==> src/rtl/m_unit_arbiter_pkg.sv <==
// Shared definitions for the M-unit arbiter: FSM state type, defaults and
// the RV32M instruction decode helpers.
package m_unit_arbiter_pkg;

  typedef enum logic [1:0] {
    IDLE  = 2'd0,
    ISSUE = 2'd1,
    WAIT  = 2'd2,
    RESP  = 2'd3
  } arb_state_e;

  localparam int ARB_TIMEOUT = 64;

  localparam logic [6:0] OPCODE = 7'b0110011;
  localparam logic [6:0] FUNC7  = 7'b0000001;

  function automatic logic [6:0] get_ir_opcode(input logic [31:0] ir);
    return ir[6:0];
  endfunction

  function automatic logic [6:0] get_ir_func7(input logic [31:0] ir);
    return ir[31:25];
  endfunction

  function automatic logic is_m_insn(input logic [31:0] ir);
    return (get_ir_opcode(ir) == OPCODE) && (get_ir_func7(ir) == FUNC7);
  endfunction

endpackage

==> src/rtl/m_unit_arbiter_if.sv <==
// Requester-side PCPI bundle (vectored per requester) and the single PCPI
// link to the shared M unit.
interface m_unit_arbiter_req_if #(
  parameter int NUM_REQ = 2
);
  logic [NUM_REQ-1:0]       req_valid;
  logic [NUM_REQ-1:0][31:0] req_insn;
  logic [NUM_REQ-1:0][31:0] req_rs1;
  logic [NUM_REQ-1:0][31:0] req_rs2;
  logic [NUM_REQ-1:0]       req_ready;
  logic [NUM_REQ-1:0]       req_wr;
  logic [31:0]              req_rd;
  logic [NUM_REQ-1:0]       req_busy;

  modport master (
    output req_valid, req_insn, req_rs1, req_rs2,
    input  req_ready, req_wr, req_rd, req_busy
  );

  modport slave (
    input  req_valid, req_insn, req_rs1, req_rs2,
    output req_ready, req_wr, req_rd, req_busy
  );
endinterface

interface m_unit_arbiter_pcpi_if;
  logic        m_valid;
  logic [31:0] m_insn;
  logic [31:0] m_rs1;
  logic [31:0] m_rs2;
  logic        m_ready;
  logic        m_wr;
  logic [31:0] m_rd;
  logic        m_busy;

  modport master (
    output m_valid, m_insn, m_rs1, m_rs2,
    input  m_ready, m_wr, m_rd, m_busy
  );

  modport slave (
    input  m_valid, m_insn, m_rs1, m_rs2,
    output m_ready, m_wr, m_rd, m_busy
  );
endinterface

==> src/rtl/m_unit_arbiter_rr_arbiter.sv <==
// Combinational round-robin picker: search starts one past last_grant and
// wraps, returning both a one-hot grant and its index.
module rr_arbiter #(
  parameter int NUM_REQ = 2
) (
  input  logic [NUM_REQ-1:0]         req,
  input  logic [$clog2(NUM_REQ)-1:0] last_grant,
  output logic [NUM_REQ-1:0]         grant,
  output logic [$clog2(NUM_REQ)-1:0] grant_idx
);

  localparam int IDX_W = $clog2(NUM_REQ);

  int               idx;
  logic [IDX_W-1:0] idx_sel;
  logic             found;

  always_comb begin
    grant     = '0;
    grant_idx = '0;
    found     = 1'b0;
    idx       = 0;
    idx_sel   = '0;
    for (int off = 1; off <= NUM_REQ; off++) begin
      idx     = (int'(last_grant) + off) % NUM_REQ;
      idx_sel = IDX_W'(idx);
      if (!found && req[idx_sel]) begin
        found          = 1'b1;
        grant[idx_sel] = 1'b1;
        grant_idx      = idx_sel;
      end
    end
  end

endmodule

==> src/rtl/m_unit_arbiter.sv <==
// Shares one PCPI M-extension unit among NUM_REQ requesters, one
// instruction at a time, with round-robin fairness and a hang timeout.
module m_unit_arbiter
  import m_unit_arbiter_pkg::*;
#(
  parameter int NUM_REQ = 2,
  parameter int TIMEOUT = ARB_TIMEOUT
) (
  input  logic                         clk,
  input  logic                         resetn,
  m_unit_arbiter_req_if.slave          req_if,
  m_unit_arbiter_pcpi_if.master        m_if,
  output logic                         timeout_err
);

  localparam int IDX_W = $clog2(NUM_REQ);
  localparam int CNT_W = $clog2(TIMEOUT);
  localparam logic [CNT_W-1:0] CNT_LAST = CNT_W'(TIMEOUT - 1);

  arb_state_e       state_q, state_d;
  logic [IDX_W-1:0] grant_q, grant_d;
  logic [IDX_W-1:0] last_q, last_d;
  logic [NUM_REQ-1:0] mask_q, mask_d;
  logic [31:0]      insn_q, insn_d;
  logic [31:0]      rs1_q, rs1_d;
  logic [31:0]      rs2_q, rs2_d;
  logic [31:0]      rd_q, rd_d;
  logic             wr_q, wr_d;
  logic             to_q, to_d;
  logic [CNT_W-1:0] cnt_q, cnt_d;

  logic [NUM_REQ-1:0]       elig;
  logic [NUM_REQ-1:0]       rr_grant;
  logic [IDX_W-1:0]         rr_idx;
  logic [NUM_REQ-1:0][31:0] insn_and, rs1_and, rs2_and;
  logic [31:0]              sel_insn, sel_rs1, sel_rs2;

  // The M unit's own busy flag carries no information we act on.
  logic unused_m_busy;
  assign unused_m_busy = m_if.m_busy;

  for (genvar gi = 0; gi < NUM_REQ; gi++) begin : g_req
    assign elig[gi]     = req_if.req_valid[gi] && is_m_insn(req_if.req_insn[gi]) && !mask_q[gi];
    assign insn_and[gi] = req_if.req_insn[gi] & {32{rr_grant[gi]}};
    assign rs1_and[gi]  = req_if.req_rs1[gi]  & {32{rr_grant[gi]}};
    assign rs2_and[gi]  = req_if.req_rs2[gi]  & {32{rr_grant[gi]}};

    assign req_if.req_ready[gi] = (state_q == RESP) && (grant_q == IDX_W'(gi));
    assign req_if.req_wr[gi]    = (state_q == RESP) && (grant_q == IDX_W'(gi)) && wr_q;
    assign req_if.req_busy[gi]  = ((state_q == ISSUE) || (state_q == WAIT)) && (grant_q == IDX_W'(gi));
  end

  rr_arbiter #(
    .NUM_REQ (NUM_REQ)
  ) u_rr (
    .req        (elig),
    .last_grant (last_q),
    .grant      (rr_grant),
    .grant_idx  (rr_idx)
  );

  // One-hot AND-OR select of the winning requester's operands.
  always_comb begin
    sel_insn = '0;
    sel_rs1  = '0;
    sel_rs2  = '0;
    for (int i = 0; i < NUM_REQ; i++) begin
      sel_insn = sel_insn | insn_and[i];
      sel_rs1  = sel_rs1  | rs1_and[i];
      sel_rs2  = sel_rs2  | rs2_and[i];
    end
  end

  always_comb begin
    state_d = state_q;
    grant_d = grant_q;
    last_d  = last_q;
    mask_d  = '0;
    insn_d  = insn_q;
    rs1_d   = rs1_q;
    rs2_d   = rs2_q;
    rd_d    = rd_q;
    wr_d    = wr_q;
    to_d    = to_q;
    cnt_d   = cnt_q;
    case (state_q)
      IDLE: begin
        if (|elig) begin
          grant_d = rr_idx;
          insn_d  = sel_insn;
          rs1_d   = sel_rs1;
          rs2_d   = sel_rs2;
          state_d = ISSUE;
        end
      end
      ISSUE: begin
        cnt_d   = '0;
        state_d = WAIT;
      end
      WAIT: begin
        if (m_if.m_ready) begin
          rd_d    = m_if.m_rd;
          wr_d    = m_if.m_wr;
          to_d    = 1'b0;
          state_d = RESP;
        end else if (cnt_q == CNT_LAST) begin
          // Abandon the hung op; the owner still gets a no-write completion.
          rd_d    = '0;
          wr_d    = 1'b0;
          to_d    = 1'b1;
          state_d = RESP;
        end else begin
          cnt_d = cnt_q + 1'b1;
        end
      end
      RESP: begin
        last_d          = grant_q;
        mask_d[grant_q] = 1'b1;
        to_d            = 1'b0;
        state_d         = IDLE;
      end
      default: state_d = IDLE;
    endcase
  end

  always_ff @(posedge clk or posedge resetn) begin
    if (resetn) begin
      state_q <= IDLE;
      grant_q <= '0;
      last_q  <= IDX_W'(NUM_REQ - 1);
      mask_q  <= '0;
      insn_q  <= '0;
      rs1_q   <= '0;
      rs2_q   <= '0;
      rd_q    <= '0;
      wr_q    <= 1'b0;
      to_q    <= 1'b0;
      cnt_q   <= '0;
    end else begin
      state_q <= state_d;
      grant_q <= grant_d;
      last_q  <= last_d;
      mask_q  <= mask_d;
      insn_q  <= insn_d;
      rs1_q   <= rs1_d;
      rs2_q   <= rs2_d;
      rd_q    <= rd_d;
      wr_q    <= wr_d;
      to_q    <= to_d;
      cnt_q   <= cnt_d;
    end
  end

  // Holding registers feed the M unit directly so operands stay put for
  // its completion-time sign fix-up.
  assign m_if.m_valid  = (state_q == ISSUE);
  assign m_if.m_insn   = insn_q;
  assign m_if.m_rs1    = rs1_q;
  assign m_if.m_rs2    = rs2_q;
  assign req_if.req_rd = (state_q == RESP) ? rd_q : '0;
  assign timeout_err   = (state_q == RESP) && to_q;

endmodule

==> src/flat_wrapper.sv <==
// flat-port wrapper written by rule: the top's interface ports become plain ports
module m_unit_arbiter_flat import m_unit_arbiter_pkg::*;
#(
  parameter int NUM_REQ = 2,
  parameter int TIMEOUT = ARB_TIMEOUT
)
  (clk, resetn, timeout_err, req_if_req_valid, req_if_req_insn, req_if_req_rs1, req_if_req_rs2, req_if_req_ready, req_if_req_wr, req_if_req_rd, req_if_req_busy, m_if_m_valid, m_if_m_insn, m_if_m_rs1, m_if_m_rs2, m_if_m_ready, m_if_m_wr, m_if_m_rd, m_if_m_busy);
  m_unit_arbiter_req_if #(.NUM_REQ(NUM_REQ)) req_if_i ();
  m_unit_arbiter_pcpi_if m_if_i ();
  input  logic clk;
  input  logic resetn;
  output logic timeout_err;
  input wire logic [$bits(req_if_i.req_valid)-1:0] req_if_req_valid;
  input wire logic [$bits(req_if_i.req_insn)-1:0] req_if_req_insn;
  input wire logic [$bits(req_if_i.req_rs1)-1:0] req_if_req_rs1;
  input wire logic [$bits(req_if_i.req_rs2)-1:0] req_if_req_rs2;
  output wire logic [$bits(req_if_i.req_ready)-1:0] req_if_req_ready;
  output wire logic [$bits(req_if_i.req_wr)-1:0] req_if_req_wr;
  output wire logic [$bits(req_if_i.req_rd)-1:0] req_if_req_rd;
  output wire logic [$bits(req_if_i.req_busy)-1:0] req_if_req_busy;
  output wire logic [$bits(m_if_i.m_valid)-1:0] m_if_m_valid;
  output wire logic [$bits(m_if_i.m_insn)-1:0] m_if_m_insn;
  output wire logic [$bits(m_if_i.m_rs1)-1:0] m_if_m_rs1;
  output wire logic [$bits(m_if_i.m_rs2)-1:0] m_if_m_rs2;
  input wire logic [$bits(m_if_i.m_ready)-1:0] m_if_m_ready;
  input wire logic [$bits(m_if_i.m_wr)-1:0] m_if_m_wr;
  input wire logic [$bits(m_if_i.m_rd)-1:0] m_if_m_rd;
  input wire logic [$bits(m_if_i.m_busy)-1:0] m_if_m_busy;
  assign req_if_i.req_valid = req_if_req_valid;
  assign req_if_i.req_insn = req_if_req_insn;
  assign req_if_i.req_rs1 = req_if_req_rs1;
  assign req_if_i.req_rs2 = req_if_req_rs2;
  assign req_if_req_ready = req_if_i.req_ready;
  assign req_if_req_wr = req_if_i.req_wr;
  assign req_if_req_rd = req_if_i.req_rd;
  assign req_if_req_busy = req_if_i.req_busy;
  assign m_if_m_valid = m_if_i.m_valid;
  assign m_if_m_insn = m_if_i.m_insn;
  assign m_if_m_rs1 = m_if_i.m_rs1;
  assign m_if_m_rs2 = m_if_i.m_rs2;
  assign m_if_i.m_ready = m_if_m_ready;
  assign m_if_i.m_wr = m_if_m_wr;
  assign m_if_i.m_rd = m_if_m_rd;
  assign m_if_i.m_busy = m_if_m_busy;
  m_unit_arbiter #(.NUM_REQ(NUM_REQ), .TIMEOUT(TIMEOUT)) u_core (.clk(clk), .resetn(resetn), .req_if(req_if_i), .m_if(m_if_i), .timeout_err(timeout_err));
endmodule
==> config.mk <==
export PLATFORM = ihp-sg13g2
export DESIGN_NAME = m_unit_arbiter_flat
export DESIGN_NICKNAME = d
export VERILOG_FILES = /design/src/rtl/m_unit_arbiter_pkg.sv /design/src/rtl/m_unit_arbiter_if.sv /design/src/rtl/m_unit_arbiter_rr_arbiter.sv /design/src/rtl/m_unit_arbiter.sv /design/src/flat_wrapper.sv
export SDC_FILE = /design/constraint.sdc
export NUM_CORES = 1
export LEC_CHECK = 0
export BUFFER_PORTS_ARGS = -buffer_cell sg13g2_buf_2
export CORE_ASPECT_RATIO = 1.75
export CORE_MARGIN = 20
export CORE_UTILIZATION = 43
export DETAILED_ROUTE_END_ITERATION = 8
export GPL_TIMING_DRIVEN = 0
export PLACE_DENSITY = 0.75
export SLEW_MARGIN = 20
export SYNTH_ARGS = -nofsm -noshare
export SYNTH_HDL_FRONTEND = slang
export SYNTH_HIERARCHICAL = 1
export SYNTH_SLANG_ARGS = --single-unit
==> constraint.sdc <==
create_clock -name clk -period 5 [get_ports clk]
set_input_delay 0.75 -clock clk [delete_from_list [all_inputs] [get_ports clk]]
set_output_delay 0.75 -clock clk [all_outputs]
set_load 0.02 [all_outputs]
### Word-level counts from Yosys, hierarchy flattened

Cells that the tools add are included.
Widths: inputs -> output; s select.

| word-level totals | value |
|---|---|
| latch bits | 0 |
| memory bits (writable) | 0 |
| bits in registers | 142 |
| bits in read-only memories | 0 |
| input port bits | 231 |
| logic and storage cells | 105 |
| memories kept | 0 |

| cells by class | value |
|---|---|
| bitwise operators | 11 |
| add/sub/neg operators | 3 |
| shifts and indexed selects | 0 |
| $lt $le $gt $ge | 6 |
| equality and inequality tests | 12 |
| reductions and logical operators | 31 |
| multiplexer cells | 31 |
| multiply operators | 0 |
| div/mod/pow operators | 0 |

Operators by type and width:

| cell | number |
|---|---|
| $and 32x32->32 | 6 |
| $mux 32 | 3 |
| $or 32x32->32 | 3 |
| $logic_and 1x1->1 | 17 |
| $eq 7x1->1 const B | 2 |
| $eq 7x6->1 const B | 2 |
| $mux 1 | 14 |
| $mux 2 | 6 |
| $mux 6 | 2 |
| $pmux 6 s2 | 1 |
| $pmux 2 s4 | 1 |
| $reduce_and 2->1 | 4 |
| $add 6x1->6 const B | 1 |
| $eq 6x6->1 const B | 1 |
| $lt 1x2->1 const B | 3 |
| $reduce_bool 2->1 | 3 |
| $eq 2x2->1 const B | 2 |
| $ne 2x2->1 const B | 2 |
| $demux 1 s1 | 3 |
| $ge 1x1->1 const B | 3 |
| $logic_not 1->1 | 3 |
| $ne 3x3->1 const B | 1 |
| $reduce_and 3->1 | 1 |
| $add 1x1->1 const B | 2 |
| other kinds (8) | 8 |

### Depth between registers and ports, before layout

Gate-level depths: netlist of run 1.

| depth | value |
|---|---|
| depth after elaboration | 12 |
| mapped depth | 13 |
| mapped depth without buffers | 9 |

### Cells and area by module

The synthesis of run 1 kept the hierarchy.

By module, submodules not included:

| module | cells each | area an instance (sq um) | sequential area each (sq um) | times used |
|---|---|---|---|---|
| m_unit_arbiter | 651 | 12467.3 | 6956.4 | 1 |
| rr_arbiter | 5 | 39.9 | 0.0 | 1 |

### Worst setup path after synthesis of run 1

OpenSTA, ideal clock, no wires.

| timing | value |
|---|---|
| path kind | input port to flip-flop |
| from | input req_if_req_insn[63] |
| to | register u_core.insn_q[0] (netlist: u_core/m_if.m_insn[0]) |
| stages | 13 |
| slack | 3.019 ns |
| arrival time | 1.863 ns |
| setup time | 0.118 ns |
| cells stage by stage | inv_1 and4_1 nand4_1 inv_1 inv_1 a21oi_1 buf_1 buf_1 buf_2 buf_1 a22oi_1 inv_1 mux2_1 |

| between the ends | value |
|---|---|
| word-level cells in the longest chain between the ends | 12 |
| elaborated cells between the ends (all ways) | 19 |

Ends and longest elaborated chain:

| element | line | text |
|---|---|---|
| start: declaration | flat_wrapper.sv:14 | `input wire logic [$bits(req_if_i.req_insn)-1:0] req_if_req_insn;` |
| $eq 7x1->1 (*) | m_unit_arbiter_pkg.sv:26 | `return (get_ir_opcode(ir) == OPCODE) && (get_ir_func7(ir) == FUNC7);` |
| $logic_and 1x1->1 (*) | m_unit_arbiter_pkg.sv:26 |  |
| $logic_and 1x1->1 (*) (2 in series) | m_unit_arbiter.sv:43 | `assign elig[gi] = req_if.req_valid[gi] && is_m_insn(req_if.req_insn[gi]) && !mask_q[gi];` |
| named net u_core.elig[1] | m_unit_arbiter.sv:32 | `logic [NUM_REQ-1:0] elig;` |
| $mux 1 (implied by the code) (2 in series) | m_unit_arbiter_rr_arbiter.sv:27 | `if (!found && req[idx_sel]) begin` |
| $mux 1 | m_unit_arbiter_rr_arbiter.sv:27 |  |
| $logic_not 1->1 | m_unit_arbiter_rr_arbiter.sv:27 |  |
| $logic_and 1x1->1 | m_unit_arbiter_rr_arbiter.sv:27 |  |
| $mux 2 (*) | m_unit_arbiter_rr_arbiter.sv:27 |  |
| named net u_core.rr_grant[1] | m_unit_arbiter.sv:33 | `logic [NUM_REQ-1:0] rr_grant;` |
| $and 32x32->32 (*) | m_unit_arbiter.sv:44 | `assign insn_and[gi] = req_if.req_insn[gi] & {32{rr_grant[gi]}};` |
| $or 32x32->32 (*) | m_unit_arbiter.sv:68 | `sel_insn = sel_insn \| insn_and[i];` |
| end signal: assignment | m_unit_arbiter.sv:144 | `insn_q <= insn_d;` |
| end: declaration | m_unit_arbiter.sv:24 | `logic [31:0] insn_q, insn_d;` |

The timed path passes the listed nets; every way through them passes the cells marked *. The select of a mux whose other input is x is not followed.
A chain may end at the register's enable or synchronous reset.

### Worst setup path in the final report of run 1

| timing | value |
|---|---|
| from | register u_core.state_q[1] |
| to | output req_if_req_rd[1] |

| between the ends | value |
|---|---|
| word-level cells in the longest chain between the ends | 2 |

Ends and longest elaborated chain:

| element | line | text |
|---|---|---|
| start: declaration | m_unit_arbiter.sv:20 | `arb_state_e state_q, state_d;` |
| start signal: assignment | m_unit_arbiter.sv:140 | `state_q <= state_d;` |
| $eq 2x2->1 | m_unit_arbiter.sv:160 | `assign req_if.req_rd = (state_q == RESP) ? rd_q : '0;` |
| $mux 32 | m_unit_arbiter.sv:160 |  |
| end: declaration | flat_wrapper.sv:19 | `output wire logic [$bits(req_if_i.req_rd)-1:0] req_if_req_rd;` |

Every way passes these cells.

==> results of run 1 <==
worst paths after layout:
check                                   endpoint              start
setup / recovery                req_if_req_rd[1]  u_core/state_q[1]
min in group asynchronous  u_core/m_if.m_rs1[19]             resetn
hold / removal                       u_core/to_q        u_core/to_q
max in group asynchronous  u_core/m_if.m_insn[7]             resetn
setup reg to reg           u_core/m_if.m_rs1[13]   u_core/mask_q[1]
hold reg to reg                      u_core/to_q        u_core/to_q
per-stage QoR:
step	std cells	util [%]	area, um^2	hold WS, ps	total power, uW
floorplan	656	-	12500	260	1980
global placement	1021	56.1	15800	273	2120
detailed placement	1089	57.9	16300	275	2130
CTS	1152	63.5	17900	285	3510
global route	1152	63.5	17900	294	3620
finish	1152	63.5	17900	284	3510
layer usage:
layer	up-vias	GRT usage (%)	wire length, um
Metal1	3322	-	-
Metal2	3128	26.6	17900
Metal3	180	18.9	18800
Metal4	0	0.420	1410
Metal5	-	0	0
critical path, delay by kind of cell, from the launching register on:
family,cells,cell delay [ps]
buffers and inverters,7,940
DFF,1,210
and+or+nand+nor,2,260
area by class of cell:
cell class | instances | area [um^2] | share of cell area, %
inverter | 144 | 795 | 4.44
sequential | 142 | 6960 | 38.9
buffer | 49 | 621 | 3.47
timing repair buffer | 433 | 3800 | 21.3
clock buffer | 49 | 1500 | 8.40
clock inverter | 14 | 76.2 | 0.426
multi-input combinational | 321 | 4140 | 23.1
cell usage in the layout (no fill, tap or decap), drive strengths merged:
cell type,instances
a21oi,9
a221oi,4
a22oi,129
and2,42
and3,1
and4,2
buf,531
dfrbpq,142
inv,158
mux2,97
nand2,5
nand2b,3
nand4,3
nor2,8
nor2b,5
nor3,1
nor4,6
o21ai,2
or2,4
report_power, final:
part,switching (uW),internal (uW)
combinational,178,155
sequential,54.1,1740
clock,423,956
cell families (layout without fill, tap and decap cells):
| logic type | count (synthesis) | in the layout |
|---|---|---|
| buffers and inverters | 193 | 689 |
| AO/OA/AOI/OAI | 144 | 144 |
| flip-flops | 142 | 142 |
| multiplexers | 97 | 97 |
| AND/OR/NAND/NOR | 80 | 80 |
sequential cells by signal, indices dropped and copies added (netlist names):
register / flops
u_core/m_if.m_rs1: 32
u_core/mask_q: 2
u_core/m_if.m_insn: 32
u_core/last_q: 1
u_core/cnt_q: 6
u_core/state_q: 2
u_core/m_if.m_rs2: 32
u_core/grant_q: 1
u_core/wr_q: 1
u_core/rd_q: 32
u_core/to_q: 1
==> results.cfg, run 1 <==
[global_routing]
grt_max_degree = 17
grt_pass1_vias = 6777
track_usage_pct = 11.2
antenna_found_initial = 0
overflow = 0
grt_pass1_wl_mm = 54.3

[cells_and_area]
num_antenna_cells = 0
drive_gt1_share_pct = 39.5
area_delta_synth_final_pct = 43.0
fill_cells = 1414
fin_nets = 1371

[yosys]
seq_area_frac_synth_pct = 55.6
synth_comb_area_leader = multiplexers
synth_compound_area_share_pct = 12.5
yosysMostFrequentCell = dfrbpq_1
synth_area_leaders = dfrbpq_1, mux2_1, a22oi_1, inv_1, and2_1
avgSynthCellArea_um2 = 19.1
ys_warn_count = 5
synth_seq_cells = 142
synthCells = 656
synth_xor_area_share_pct = 0
syn_area_mm2 = 0.0125
synth_cell_types = 26
muxShareOfSynthArea_pct = 14.2
synth_top_area_cell = dfrbpq_1
yosys.area_share.simple_pct = 6.38
yosys_most_used_dff = dfrbpq_1
synth.top_cell.area_share_pct = 55.6
synthTopCellsByCount = dfrbpq_1, inv_1, a22oi_1, mux2_1, and2_1
synth_nets = 887

[worst_setup_path]
cp_data_arrival_time_ps = 1790
critical_path.most_common_cell = buf_1
slowest_delay_ps = 210
required_ps = 4250
path_max_fanout = 8
rrSetupSlack_ps = 2900
crit_chain = buf_2 -> buf_1 -> and2_1 -> buf_1 -> buf_1 -> buf_1 -> buf_1 -> and2_1 -> buf_2
path_class = reg -> out
rr_worst_depth = 14
slowest_stage = dfrbpq_1
worst_setup_path_start_kind = register
end_kind = primary output

[drt]
drt_first_iter_violations = 291
drc_errors = 0
wl_per_cell_um = 33.0
postRouteAntennaNets = 0
vias = 6630
vias_per_cell = 5.76
drt-total-wl_mm = 38.0
drt-pass1-iter-count = 4

[clock_network]
cts-root-buf = buf_8
tritoncts = built
cts_setup_buffers = 0
ctsResizeCount = 0
cts.htree.levels = 5
clk_path_buf_depth = 3
cts_hold_buf = 0
clkSlewWorstSetupHoldPaths_ps = 30
clock_sinks = 142
numCtsBuffers = 49
clock_latency_ps = 380

[place]
pre_cts_slack_ps = 2180
portBuffers = 365
place_congestion = 0.640
dp_hpwl_mm = 31.3

[sta]
finClkSkew_ps = 24.0
finalMaxSlewViolations = 0
drv_fanout = 1
max_slew_margin_pct = 85.9
setup_tns_ps = 0
worstMarginPinSlew_ps = 354
setup_viol = 0
fin_ws_ps = 2460
finalCritPeriodShare_pct = 50.8
timing.fmax_mhz = 393
hold_violations = 0
rsz0062_at_grt = no
fin_crit_ps = 2540

[run]
maxCapViolCount = 0

[floorplan]
io_pins = 367
die_x_um = 169
placeableCoreArea_mm2 = 0.0282
tap_cells = 0
start_util_pct = 44.4
rows = 58
die-area_mm2 = 0.0449
die_h_um = 266

[status]
violations = max-fanout violations
status = complete, but fails checks

[pwr]
leakage_uw = 0.793
power_density_mw_per_mm2 = 196
ir_drop_uv = 2630

[worst_hold_path]
min_path_type = reg -> reg
whs_path_depth = 2
(Power assumes the default switching activity.)
==> inputs of run 2 (changes only) <==
==> constraint.sdc (replaced) <==
create_clock -name clk -period 2.6 [get_ports clk]
set_input_delay 0.39 -clock clk [delete_from_list [all_inputs] [get_ports clk]]
set_output_delay 0.39 -clock clk [all_outputs]
set_load 0.02 [all_outputs]
==> run 2 against run 1 <==
Net effect:
- the flow still finishes with violations (max-fanout violations)
- combinational power is 90% higher
- via count fell by 0.83%
- critical path depth unchanged
- clock power up 91%
- clock skew decreased by 9.5 ps
- sequential cell count stayed put
- critical path type unchanged
- critical endpoint is now req_if_req_rd[20]
- sequential power is 93% higher
- worst setup slack got worse by 2000 ps
- register-to-register slack got worse by 2300 ps
- worst hold slack worse by 90 ps
- cell count down 0.17%
==> results.cfg, run 2 (synthesis gave the netlist of run 1 again) <==
[cells_and_area]
drive_gt1_share_pct = 39.7
fin_nets = 1369
postLayoutCoreUtil_pct = 63.4
final_cells = 1150
mostFrequentLayoutCell = buf_2
area_delta_synth_final_pct = 42.9
most-common-layout-cells = buf_2, inv_1, dfrbpq_1
num_antenna_cells = 0

[status]
status = complete, but fails checks
violations = max-fanout violations

[worst_hold_path]
hold_start = m_if_m_rd[2]
hold_end = u_core/rd_q[2]
whs_path_depth = 3
min_path_type = in -> reg

[drt]
vias_per_cell = 5.72
drt-pass1-iter-count = 4
postRouteAntennaNets = 0
vias = 6575
drt-total-wl_mm = 37.6
wl_per_cell_um = 32.7
drt_first_iter_violations = 326
drc_errors = 0

[worst_setup_path]
path_max_fanout = 8
cp_data_arrival_time_ps = 1750
rr_worst_depth = 14
r2r_start = u_core/mask_q[1]
worst_setup_path_start_kind = register
slowest_delay_ps = 200
crit_buf_inv = 7
r2r-end = u_core/m_if.m_insn[2]
path_class = reg -> out
path_delay_family = buffers and inverters
crit_chain = buf_2 -> buf_1 -> and2_1 -> buf_1 -> buf_1 -> buf_1 -> buf_1 -> and2_1 -> buf_2
end_kind = primary output
critical_path.most_common_cell = buf_1
required_ps = 2210
slowest_stage = dfrbpq_1
rrSetupSlack_ps = 570

[pwr]
power_density_mw_per_mm2 = 376
leakage_uw = 0.790
ir_drop_uv = 5230

[sta]
hold_violations = 0
setup_viol = 0
timing.fmax_mhz = 467
finClkSkew_ps = 14.5
finalCritPeriodShare_pct = 82.4
drv_fanout = 1
fin_crit_ps = 2140
setup_tns_ps = 0
finalMaxSlewViolations = 0
max_slew_margin_pct = 86.2
worstMarginPinSlew_ps = 345
rsz0062_at_grt = no

[floorplan]
rows = 58
start_util_pct = 44.4
io_pins = 367
die_x_um = 169
placeableCoreArea_mm2 = 0.0282
die_h_um = 266
tap_cells = 0
die-area_mm2 = 0.0449

[clock_network]
clk_path_buf_depth = 3
cts_hold_buf = 0
cts-root-buf = buf_8
tritoncts = built
cts.htree.levels = 5
ctsResizeCount = 0
clock_latency_ps = 370
clkSlewWorstSetupHoldPaths_ps = 30
cts_setup_buffers = 0
clock_sinks = 142
numCtsBuffers = 49

[global_routing]
overflow = 0
grt_pass1_wl_mm = 53.4
antenna_found_initial = 0
track_usage_pct = 11.1
grt_max_degree = 17
grt_pass1_vias = 6727

[place]
place_congestion = 0.635
dp_hpwl_mm = 31.2
dp_cells = 1086
portBuffers = 365

[run]
maxCapViolCount = 0
[run 2: cell count changes in the layout (fill, tap and decap cells not counted)]
cell | before | now
inv_2 | 3 | 4
inv_1 | 154 | 153
buf_1 | 95 | 93
[run 2: layer usage]
metal,GRT usage [%],up-vias,share of wire (%),wire length [um]
Metal1,-,3327,-,-
Metal2,26.3,3106,47,17800
Metal3,18.8,142,50,18700
Metal4,0.0615,0,2.7,1020
Metal5,0,-,0,0
[run 2: worst max path at each step]
stage	startpoint	to	slack (ps)	cells after the start
2_1_floorplan	resetn	u_core/cnt_q[0]	760	1
3_3_place_gp	resetn	u_core/m_if.m_rs1[23]	200	2
3_5_place_dp	req_if_req_insn[62]	u_core/m_if.m_insn[2]	130	15
4_1_cts	u_core/state_q[1]	req_if_req_rd[8]	460	9
5_1_grt	u_core/state_q[1]	req_if_req_rd[27]	300	9
6_report	u_core/state_q[1]	req_if_req_rd[20]	460	9
[run 2: layout make-up]
type | count | area [um^2]
flip-flops and latches | 142 | 6960
repair buffers | 431 | 3790
fillers | 1412 | 10300
clock inverters | 14 | 76.2
multi-input cells | 321 | 4140
clock buffers | 49 | 1500
inverters | 144 | 797
plain buffers | 49 | 621
[run 2: per-stage QoR]
stage          cell area, um^2  setup WS, ps  hold WS, ps  total power (uW)
6_report                 17900           459          194              6720
5_1_grt                  17900           302          135              6930
4_1_cts                  17900           456          176              6730
3_5_place_dp             16300           132          278              4100
3_3_place_gp             15800           203          272              4060
2_1_floorplan            12500           765          260              3790
[run 2: where the power goes]
group	internal, uW	switching (uW)	total, uW
clock	1840	797	2640
sequential	3350	104	3450
combinational	298	336	634
[run 2: worst min-delay path, delay by kind of cell]
family | cells | cell delay [ps]
AO/OA/AOI/OAI | 1 | 60
buffers and inverters | 2 | 90
==> inputs of run 3 (changes only) <==
==> constraint.sdc (replaced) <==
create_clock -name clk -period 2 [get_ports clk]
set_input_delay 0.3 -clock clk [delete_from_list [all_inputs] [get_ports clk]]
set_output_delay 0.3 -clock clk [all_outputs]
set_load 0.02 [all_outputs]
==> run 3 against run 2 <==
Net effect:
- the flow still finishes with violations (max-fanout violations)
- combinational power increased by 31%
- critical path depth unchanged
- critical endpoint unchanged
- clock skew hardly changed
- critical path type unchanged
- highest routed layer unchanged
- die area unchanged
- final area increased by 0.10%
- sequential power rose by 30%
==> results.cfg, run 3 (synthesis gave the netlist of run 1 again) <==
[worst_setup_path]
end_kind = primary output
path_delay_family = buffers and inverters
path_max_fanout = 8
critical_path.most_common_cell = buf_2
rrSetupSlack_ps = 200
required_ps = 1700
crit_chain = buf_2 -> buf_2 -> and2_1 -> buf_1 -> buf_2 -> buf_1 -> buf_2 -> and2_1 -> buf_2
crit_buf_inv = 7
worst_setup_path_start_kind = register
slowest_delay_ps = 200
cp_data_arrival_time_ps = 1560
path_class = reg -> out
slowest_stage = dfrbpq_1

[floorplan]
rows = 58
io_pins = 367
start_util_pct = 44.4
tap_cells = 0
die_x_um = 169
die_h_um = 266
die-area_mm2 = 0.0449
placeableCoreArea_mm2 = 0.0282

[pwr]
total_power_uw = 8740
ir_drop_uv = 6800
leakage_uw = 0.791
power_density_mw_per_mm2 = 488

[global_routing]
antenna_found_initial = 0
overflow = 0
track_usage_pct = 11.1
grt_max_degree = 17
grt_pass1_vias = 6727
grt_pass1_wl_mm = 53.4

[status]
violations = max-fanout violations
status = complete, but fails checks

[sta]
fin_crit_ps = 1860
drv_fanout = 1
hold_slack_ps = 103
worstMarginPinSlew_ps = 312
finalCritPeriodShare_pct = 93.1
setup_viol = 0
rsz0062_at_grt = no
max_slew_margin_pct = 87.6
timing.fmax_mhz = 537
fin_ws_ps = 139
finClkSkew_ps = 14.5
setup_tns_ps = 0
finalMaxSlewViolations = 0
hold_violations = 0

[drt]
drt_first_iter_violations = 316
postRouteAntennaNets = 0
metal2Wirelength_mm = 18.0
drc_errors = 0
drt-pass1-iter-count = 5
wl_per_cell_um = 32.7
vias_per_cell = 5.70
vias = 6549
wl_metal4_um = 775
routed-wl-metal3_mm = 18.7
drt-total-wl_mm = 37.5
highest-signal-layer = Metal4

[clock_network]
clkSlewWorstSetupHoldPaths_ps = 30
cts-root-buf = buf_8
cts_hold_buf = 0
clock_sinks = 142
numCtsBuffers = 49
clk_path_buf_depth = 3
cts.htree.levels = 5
cts_setup_buffers = 0
clock_latency_ps = 380
tritoncts = built

[place]
portBuffers = 365
place_congestion = 0.635
dp_hpwl_mm = 31.2
pre_cts_slack_ps = -378

[cells_and_area]
multi_input_area_mm2 = 0.00414
regArea_mm2 = 0.00696
drive_gt1_share_pct = 41.0
mostFrequentLayoutCell = buf_2
num_antenna_cells = 0
fill_cells = 1410
most-common-layout-cells = buf_2, inv_1, dfrbpq_1
area_delta_synth_final_pct = 43.1
fin_nets = 1367

[worst_hold_path]
min_path_type = in -> reg

[run]
maxCapViolCount = 0
[run 3: changes by cell type in the layout (fill, tap and decap cells not counted)]
cell / delta
and2_1: -1
buf_2: +13
buf_1: -16
buf_4: +1
and2_2: +1
[run 3: tightest hold or removal path, stage by stage]
cell	delay, ps
buf_2	60
a22oi_1	60
inv_1	30
[run 3: where the power goes]
| group | total (uW) | internal [uW] | switching [uW] |
|---|---|---|---|
| Clock | 3430 | 2390 | 1040 |
| Sequential | 4480 | 4350 | 134 |
| Combinational | 833 | 395 | 439 |
[run 3: per-stage QoR]
stage / util [%] / instance area, um^2 / std cells
after floorplan: - / 12500 / 656
after global placement: 56.1 / 15800 / 1021
after detailed placement: 57.8 / 16300 / 1086
after CTS: 63.4 / 17900 / 1149
after global routing: 63.5 / 17900 / 1148
final: 63.5 / 17900 / 1148
[run 3: worst paths after layout]
| check | startpoint | endpoint | depth (start not counted) |
|---|---|---|---|
| setup / recovery | u_core/state_q[1] | req_if_req_rd[20] | 9 |
| hold / removal | m_if_m_rd[2] | u_core/rd_q[2] | 3 |
| setup reg to reg | u_core/mask_q[1] | u_core/m_if.m_insn[2] | 13 |
| hold reg to reg | u_core/to_q | u_core/to_q | 2 |
| max in group asynchronous | resetn | u_core/m_if.m_insn[24] | 6 |
| min in group asynchronous | resetn | u_core/m_if.m_rs1[12] | 3 |
[run 3: per-layer routing]
metal | vias to the layer above | GRT usage, %
Metal5 | - | 0
Metal3 | 131 | 18.8
Metal2 | 3096 | 26.3
Metal1 | 3322 | -
Metal4 | 0 | 0.0615
[run 3: what timing repair did]
| item | CTS | global route |
|---|---|---|
| pin swaps | 0 | 0 |
| endpoints found under the setup margin | 30 | 59 |
| gates resized for setup | 6 | 10 |
[run 3: layout make-up]
| class | count | area share [%] |
|---|---|---|
| Sequential cell | 142 | 38.9 |
| Multi-Input combinational cell | 321 | 23.1 |
| Timing Repair Buffer | 431 | 21.3 |
| Clock buffer | 49 | 8.40 |
| Inverter | 144 | 4.45 |
| Buffer | 47 | 3.40 |
| Clock inverter | 14 | 0.426 |
